==> config.mk <==
export PLATFORM = asap7
export DESIGN_NAME = imm_extend_pipe
export DESIGN_NICKNAME = d
export VERILOG_FILES = /design/src/rtl/ext_pkg.sv /design/src/rtl/ext_core.sv /design/src/rtl/imm_extend_pipe.sv
export SDC_FILE = /design/constraint.sdc
export NUM_CORES = 1
export LEC_CHECK = 0
export BUFFER_PORTS_ARGS = -buffer_cell BUFx4_ASAP7_75t_R
export CAP_MARGIN = 10
export CORE_AREA = 2 2 14.6 14.8
export CORNER = WC
export CTS_CLUSTER_SIZE = 28
export DETAILED_ROUTE_END_ITERATION = 10
export DIE_AREA = 0 0 16.6 16.8
export PLACE_DENSITY_LB_ADDON = 0.12
export RECOVER_POWER = 100
export SYNTH_ARGS = -nofsm -noshare
export SYNTH_HDL_FRONTEND = slang
export SYNTH_HIERARCHICAL = 1
export SYNTH_MINIMUM_KEEP_SIZE = 0
export SYNTH_SLANG_ARGS = --single-unit
==> constraint.sdc <==
# times in ps, capacitances in fF
create_clock -name clk -period 400 [get_ports clk]
set_input_delay 20 -clock clk [delete_from_list [all_inputs] [get_ports clk]]
set_output_delay 20 -clock clk [all_outputs]
set_load 1 [all_outputs]
==> src/rtl/ext_pkg.sv <==
// ext_pkg: shared types for the immediate-extension pipeline.
//   ext_mode_e   : run-time extension mode carried with each field.
//   pipe_state_e : 2-bit occupancy state (EMPTY/ONE/TWO), also used by
//                  other registered pipeline stages.
package ext_pkg;

  typedef enum logic [1:0] {
    EXT_ZERO = 2'b00,
    EXT_SIGN = 2'b01,
    EXT_HIGH = 2'b10,
    EXT_BIT  = 2'b11
  } ext_mode_e;

  typedef enum logic [1:0] {
    EMPTY = 2'b00,
    ONE   = 2'b01,
    TWO   = 2'b10
  } pipe_state_e;

endpackage

==> src/rtl/ext_core.sv <==
// ext_core: combinational IN_W -> OUT_W field extender.
// Ports:
//   in_data  [IN_W-1:0]  field to extend
//   in_mode  [1:0]       ZERO / SIGN / HIGH / BIT
//   ext_data [OUT_W-1:0] extended result
module ext_core
  import ext_pkg::*;
#(
  parameter int IN_W  = 16,
  parameter int OUT_W = 32
) (
  input  logic [IN_W-1:0]  in_data,
  input  logic [1:0]       in_mode,
  output logic [OUT_W-1:0] ext_data
);

  always_comb begin
    ext_data = '0;
    case (ext_mode_e'(in_mode))
      EXT_ZERO: ext_data = OUT_W'(in_data);
      EXT_SIGN: ext_data = OUT_W'($signed(in_data));
      // Shift by zero when IN_W == OUT_W, so the field passes through.
      EXT_HIGH: ext_data = OUT_W'(in_data) << (OUT_W - IN_W);
      EXT_BIT:  ext_data = OUT_W'(in_data[0]);
      default:  ext_data = '0;
    endcase
  end

endmodule

==> src/rtl/imm_extend_pipe.sv <==
// imm_extend_pipe: registered immediate/flag extender with valid/ready
// handshake and a two-entry skid buffer (output register + skid register).
// Ports:
//   clk, reset (async, active-high)
//   in_valid / in_ready / in_data[IN_W-1:0] / in_mode[1:0] : producer side
//   out_valid / out_ready / out_data[OUT_W-1:0]             : consumer side
//   level[1:0] : number of entries held (0..2)
module imm_extend_pipe
  import ext_pkg::*;
#(
  parameter int IN_W  = 16,
  parameter int OUT_W = 32
) (
  input  logic             clk,
  input  logic             reset,
  input  logic             in_valid,
  output logic             in_ready,
  input  logic [IN_W-1:0]  in_data,
  input  logic [1:0]       in_mode,
  output logic             out_valid,
  input  logic             out_ready,
  output logic [OUT_W-1:0] out_data,
  output logic [1:0]       level
);

  pipe_state_e      state;
  logic [OUT_W-1:0] ext_data;
  logic [OUT_W-1:0] out_reg;
  logic [OUT_W-1:0] skid_reg;
  logic             in_xfer;
  logic             out_xfer;

  ext_core #(
    .IN_W  (IN_W),
    .OUT_W (OUT_W)
  ) u_core (
    .in_data  (in_data),
    .in_mode  (in_mode),
    .ext_data (ext_data)
  );

  // Handshake outputs are pure decodes of the state register, so in_ready
  // never depends combinationally on out_ready.
  assign in_ready  = (state != TWO);
  assign out_valid = (state != EMPTY);
  assign level     = state;
  assign out_data  = out_reg;

  assign in_xfer  = in_valid  & in_ready;
  assign out_xfer = out_valid & out_ready;

  always_ff @(posedge clk or posedge reset) begin
    if (reset) begin
      state    <= EMPTY;
      out_reg  <= '0;
      skid_reg <= '0;
    end else begin
      case (state)
        EMPTY: begin
          if (in_xfer) begin
            out_reg <= ext_data;
            state   <= ONE;
          end
        end
        ONE: begin
          case ({in_xfer, out_xfer})
            2'b10: begin
              skid_reg <= ext_data;
              state    <= TWO;
            end
            2'b01: state <= EMPTY;
            2'b11: out_reg <= ext_data;
            default: ;
          endcase
        end
        TWO: begin
          if (out_xfer) begin
            out_reg <= skid_reg;
            state   <= ONE;
          end
        end
        default: state <= EMPTY;
      endcase
    end
  end

endmodule

==> results.md, run 1 <==
* Outcome: finished with violations
* Failing checks: max-slew violations
* WP data required at ~460 ps
* Comb pwr share at 0.427
* Hold depth at 5
* GR peak layer: M2
* CP max FO at 11
* Ratio of cells with drive above 1 in the final layout at 0.3832
* Worst Path Arrival at between 400 and 500 ps
* Syn Std Cell Area at 61.72 µm²
* Die W at 16.60 µm
* Count leader, synth: INVx1
* DRC viols at 0
* Leading area contributor after synthesis: DFFASRHQNx1
* Setup ws final at 16.42 ps
* Grt M3 use at 0.1249
* M2 Use GR at 0.1349
* WL/cell at 2.242 µm
* R2R Setup Slk at 16 ps
* Vias in the first global route at 3897
* Reg clk slew, reported paths at 31 ps
* Fin util at 0.4782
* Cell count after synthesis at 418
* Setup_tns at 0 ps
* Count of unique library cells instantiated by Yosys at 22
* Clock power frac at 0.184
* Largest delay share family, worst path: buffers and inverters
* Relative max-transition margin at -0.4498
* Synth async-reset ratio at 1.000
* Hold Startpoint: in_valid
* Warnings, synthesis at 33
* Cells on worst reg2reg path at 6
* F_max at 2.607 GHz
* Top post-synthesis cells by area: DFFASRHQNx1 41%, AO31x2 12%, AOI211x1 9.1%, OR3x1 9.1%, OA21x2 6.0%
* Synth top area share at 0.4054
* CTS Buffer Depth at 2
* Mean post-synth cell area at 0.1476 µm²
* Slowest stage delay, CP at 101 ps
* First-pass DRT Iterations at 3
* CP Launch Type: flip-flop
* RR Endpoint: skid_reg[3]
* CTS tree: built
* Root buffer cell: BUFx4
* Ys flop type: DFFASRHQNx1
* Final hold vios at 0
* Starting density of the core at 0.3966
* Net Sw Frac at 0.3310
* Fin area at between 70 and 80 µm²
* # diodes at 0
* Post-route minimum period at between 300 and 400 ps
* IO buf count at 57
* Final ANT Viol Nets at 0
* Reg power frac at 0.388
* Seq/Total Area, Yosys at 0.4054
* Worst path cell trace: BUFx10 -> BUFx3 -> NAND2x1 -> BUFx2 -> OR3x1 -> OA21x2
* Clock Sinks at 66
* Gr usage total at 0.06252
* Fin nets at 566
* Int Pwr at about 0.42 mW
* Die ar. at 278.9 µm²
* Largest net degree at the start of global routing at 35
* Max cap viols at 0
* Worst-Margin Slew at 463.9 ps
* PD cells at between 8000 and 9000 nW/µm²
* Io pins at 58
* WP buf/inv at 3
* Maximum vdd drop at between 2 and 2.5 mV
* Worst R2R Start: level[1]
* Pre-CTS WS at 26.61 ps
* Dpl hpwl at between 1000 and 1500 µm
* # rows at 46
* RSZ-0062 raised after global routing: false
* M4 Track Usage GR at 0.02358
* Hold/Removal Path Class: in2reg
* RePlAce Congestion at 0.5604
* Vias at about 4300
* Crit share post-route at 0.9589
* Lkg Pwr at slightly above 700 nW
* Htree depth at 3
* Worst-Skew Late Latency at about 93 ps
* Hold Path Sink: level[0]
* CTS Buf Count at 9
* Top post-synthesis cells by count: 68 x INVx1, 66 x DFFASRHQNx1, 64 x OR3x1, 38 x AO21x1, 36 x OA21x2
* GRT overflow at 0
* Drt via density at 6.641
* Initial drt markers at 39
* Final Power at about 0.63 mW
* Clock Skews at ~6.0 ps
* WS Path Type: reg2reg
* Final WL at approximately 1400 µm
* Synthesis-to-finish area growth at 20.55%
* Slew Limit Fails at 35
* Yosys reg bits at 66
* Core ar. at 155.6 µm²
* Psw at 0.2078 mW
* Area after DPL at 71.44 µm²
* Slowest cell on the critical path: DFFASRHQNx1
* Critical Path Sink Type: flip-flop
* First-pass GRT wire length at 2180 µm
* Chip height at 16.80 µm
* Final-report setup violation count at 0
## worst register-to-register path, stage by stage (launching register included)
cell and delay, ps:
DFFASRHQNx1 101, BUFx10 46, BUFx3 39, NAND2x1 40, BUFx2 60, OR3x1 38
OA21x2 33
## layout make-up
type                       instances  area, µm²
clock buffer                      14      1.720
sequential                        66      25.02
tap                               92      2.683
fill                             809      81.20
tie                               66      2.887
multi-input combinational        240      29.47
clock inverter                     1    0.07290
inverter                          69      3.164
timing repair buffer              92      9.390
## metal layers
metal | routed length (µm) | vias to the layer above | part of all wire
M5 | 51 | 0 | 0.036
M3 | 704 | 217 | 0.49
M2 | 562 | 2373 | 0.39
M4 | 116 | 47 | 0.081
M7 | 0 | - | 0
M1 | - | 1613 | -
M6 | 0 | 0 | 0
## cells in the final DEF (no fill, tap or decap), drive strengths merged, types with 4 or more instances in the layout
master,instances
AO21,48
TIEHI,66
AOI211,32
OA21,36
OR3,64
BUF,106
NAND2,4
AO31,32
INV,70
AND2,17
DFFASRHQN,66
## worst max path at each step
stage | cells past startpoint | from | endpoint | slack (ps)
after floorplan | 6 | level[0] | skid_reg[0] | 28
after global placement | 5 | level[1] | skid_reg[21] | 29
after detailed placement | 5 | level[1] | skid_reg[21] | 27
after CTS | 5 | level[1] | in_ready | 2
after global routing | 5 | level[1] | out_data[15] | 0.1
final | 6 | level[1] | skid_reg[3] | 16
## stage by stage
stage	hold slack, ps	std cells
2_1_floorplan	10.99	483
3_3_place_gp	53.33	613
3_5_place_dp	54.58	613
4_1_cts	0.7746	638
5_1_grt	18.54	640
6_report	22.13	640
## power groups by stage
| stage | clock network, mW | logic, mW | registers [mW] |
|---|---|---|---|
| after floorplan | 0 | 0.201 | 0.244 |
| after global placement | 0 | 0.263 | 0.247 |
| after detailed placement | 0 | 0.265 | 0.248 |
| after CTS | 0.117 | 0.269 | 0.244 |
| after global routing | 0.124 | 0.284 | 0.247 |
| final | 0.116 | 0.268 | 0.244 |
## cell families after synthesis
| logic type | count (synthesis) | synth area share |
|---|---|---|
| AND/OR/NAND/NOR | 89 | 0.1290 |
| other | 1 | 0.0007087 |
| AO/OA/AOI/OAI | 151 | 0.3482 |
| flip-flops | 66 | 0.4054 |
| buffers and inverters | 111 | 0.1167 |
## repair_timing
item                                    in CTS  in global routing
hold buffers                                 6                  1
cloned                                       1                  1
gates resized for setup                      5                  7
setup buffers                                3                  0
endpoints found under the hold margin       34                  4
endpoints found under the setup margin       3                 31
(Power assumes the default switching activity.)
==> run 2, diff against run 1 <==
Settings changed: CORE_AREA 2 2 14.6 14.8 to 2 2 13.5 13.7, DIE_AREA 0 0 16.6 16.8 to 0 0 15.5 15.7, SYNTH_HIERARCHICAL 1 to not set, SYNTH_MINIMUM_KEEP_SIZE 0 to not set.
==> results.md, run 2 <==
* Lkg Pwr at 616.7 nW (-15%)
* Top post-synthesis cells by count: 66 x DFFASRHQNx1, 38 x AOI21x1, 36 x INVx1, 33 x NAND2x1, 27 x AO21x1
* CP Launch Point: level[1]
* Routed M3 length at 578 µm (-18%)
* Clock Sinks at 66 (unchanged)
* DRC viols at 0 (unchanged)
* Pre-CTS WS at 9.359 ps (-17.25 ps)
* Vias at 3743 (-12%)
* Io pins at 58 (unchanged)
* Worst-Skew Late Latency at 90 ps (-3 ps)
* # diodes at 0 (unchanged)
* Top post-synthesis cells by area: DFFASRHQNx1 48%, AOI21x1 8.5%, NAND2x1 5.6%, AO21x1 4.6%, OA211x2 3.6%
* Warnings, synthesis at 1 (-97%)
* Worst Path Arrival at 446 ps (-2 ps)
* Vias in the first global route at 3370 (-14%)
* Commonest non-fill, non-tap cells in the layout: 66 x BUFx4, 66 x DFFASRHQNx1, 66 x TIEHIx1
* Cell count after synthesis at 343 (-18%)
* Leading area contributor after synthesis: DFFASRHQNx1
* Initial drt markers at 78 (+100%)
* Hold depth at 4 (-1)
* Hold/Removal Path Class: in2reg
* Starting density of the core at 0.3997 (+0.003063)
* Reg clk slew, reported paths at 30 ps (-2 ps)
* Ys flop type: DFFASRHQNx1
* Final hold vios at 0 (unchanged)
* Gr usage total at 0.05873 (-0.003792)
* Post-route minimum period at 389.2 ps (+5.663 ps)
* WS Path Type: reg2reg
* Final-report setup violation count at 0 (unchanged)
* FF+latch area at 25.02 µm² (unchanged)
* Final ANT Viol Nets at 0 (unchanged)
* Area occupied by multi-input gates at 22.66 µm² (-23%)
* CP Launch Type: flip-flop
* F_max at 2.569 GHz (-1.5%)
* # fillers at 706 (-13%)
* Drt via density at 6.487 (-2.3%)
* Seq/Total Area, Yosys at 0.4822 (+0.07677)
* IO buf count at 57 (unchanged)
* Die W at 15.50 µm (-6.6%)
* CTS Buffer Depth at 2 (unchanged)
* Dpl hpwl at 817 µm (-22%)
* Die ar. at 243.4 µm² (-13%)
* Synth async-reset ratio at 1.000 (unchanged)
* GRT overflow at 0 (unchanged)
* Setup_tns at 0 ps (unchanged)
* CP endpoint: out_data[16]
* Slew Limit Fails at 31 (-11%)
* Mean post-synth cell area at 0.1513 µm² (+2.5%)
* Failing checks: max-slew violations
* Count leader, synth: DFFASRHQNx1
* Synth top area share at 0.4822 (+0.07677)
* RR Endpoint: out_data[16]
* Worst R2R Start: level[1]
* RePlAce Congestion at 0.5370 (-4.2%)
* Final WL at 1170 µm (-18%)
* Setup ws final at 10.76 ps (-5.663 ps)
* Synthesis-to-finish area growth at 26.30%
* RSZ-0062 raised after global routing: false
* Ratio of cells with drive above 1 in the final layout at 0.3448 (-0.03838)
* # rows at 42 (-8.7%)
* First-pass GRT wire length at 1825 µm (-16%)
* WP data required at 457 ps (-7 ps)
* Fin nets at 513 (-9.4%)
* CTS Buf Count at 9 (unchanged)
* Hold_ws at 6.018 ps (-16.11 ps)
* Core ar. at 129.8 µm² (-17%)
* Max cap viols at 0 (unchanged)
* CTS tree: built
* Htree depth at 3 (unchanged)
* Count of unique library cells instantiated by Yosys at 29 (+32%)
* Chip height at 15.70 µm (-6.5%)
* Yosys reg bits at 66 (unchanged)
* Area after DPL at 62.40 µm² (-13%)
* Clock Skews at 5.933 ps (-0.02654 ps)
* M4 wire length at 82 µm (-29%)
* Final Power at 0.5752 mW (-8.4%)
* Outcome: finished with violations
* Root buffer cell: BUFx4
* PD cells at 8776 nW/µm² (+4.0%)
* Critical Path Sink Type: flip-flop
* Syn Std Cell Area at 51.89 µm² (-16%)
* Fin area at 65.54 µm² (-12%)
* WL/cell at 2.028 µm (-9.6%)
* Relative max-transition margin at -0.2498 (+0.2000)
* First-pass DRT Iterations at 4 (+1)
* CP max FO at 20 (+9)
* Worst-Margin Slew at 399.9 ps (-64.01 ps)
* Largest net degree at the start of global routing at 31 (-11%)
* R2R Setup Slk at 11 ps (-6 ps)
* Wl on M2 at 445 µm (-21%)
* Crit share post-route at 0.9731 (+0.01416)
* Maximum vdd drop at 2.686 mV (+15%)
* Cells on worst reg2reg path at 6 (unchanged)
run 2: cell count changes after synthesis, sizes merged, moves of 14 or more:
cell	previous run	this run
NAND2	4	34
INV	69	39
OR3	64	17
OA21	36	16
AOI211	32	9
BUF	42	28
AO31	32	0
AO21	48	27
OA211	1	16
AOI21	0	38
run 2: how the worst min path moves through the flow:
| stage | start | to |
|---|---|---|
| detailed placement | reset | out_data[20] |
| finish | in_data[10] | skid_reg[10] |
| floorplan | in_data[13] | out_data[29] |
| CTS | in_mode[0] | skid_reg[0] |
| global route | in_data[7] | skid_reg[7] |
| global placement | reset | skid_reg[22] |
run 2: stage by stage:
step | util | cells
after global routing | 0.5048 | 577
after CTS | 0.5028 | 572
final | 0.5048 | 577
after global placement | 0.4807 | 540
after floorplan | - | 408
after detailed placement | 0.4807 | 540
run 2: timing repair:
| item | 4_1_cts | 5_1_grt |
|---|---|---|
| setup endpoints to repair | 1 | 22 |
| pin swaps | 0 | 1 |
| hold endpoints to repair | 41 | 4 |
| hold buffers | 14 | 4 |
| gates resized for setup | 4 | 0 |
| gates cloned | 1 | 0 |
| setup buffers | 4 | 1 |
run 2: cells by family after synthesis:
family,Yosys count,share of synthesized area
flops,66,0.4822
compound gates,133,0.3015
other cells,1,0.0008429
simple gates,75,0.1290
xor+xnor,1,0.003091
buf+inv,67,0.08345
run 2: critical path, cell delays in order, from the launching register on:
cell and delay (ps):
DFFASRHQNx1 97, BUFx2 46, BUFx6f 40, OA22x2 48, BUFx4f 49, AO21x1 46
OAI22x1 21
run 2: area by class of cell:
type,instances,area share
sequential,66,0.3818
inverter,39,0.02714
multi-input combinational,210,0.3457
timing repair buffer,99,0.1435
tie,66,0.04405
tap,84,0.03737
clock buffer,13,0.02047
run 2: layer usage:
metal,track usage,share of wire
M2,0.1290,0.38
M3,0.1142,0.49
M4,0.01807,0.070
M5,0.02593,0.054
M6,0,0
M7,0,0
run 2: power by group:
part	leakage, nW	switching, mW	internal, mW
registers	161	0.0405	0.227
clock network	21.9	0.0488	0.0454
logic	433	0.0941	0.119
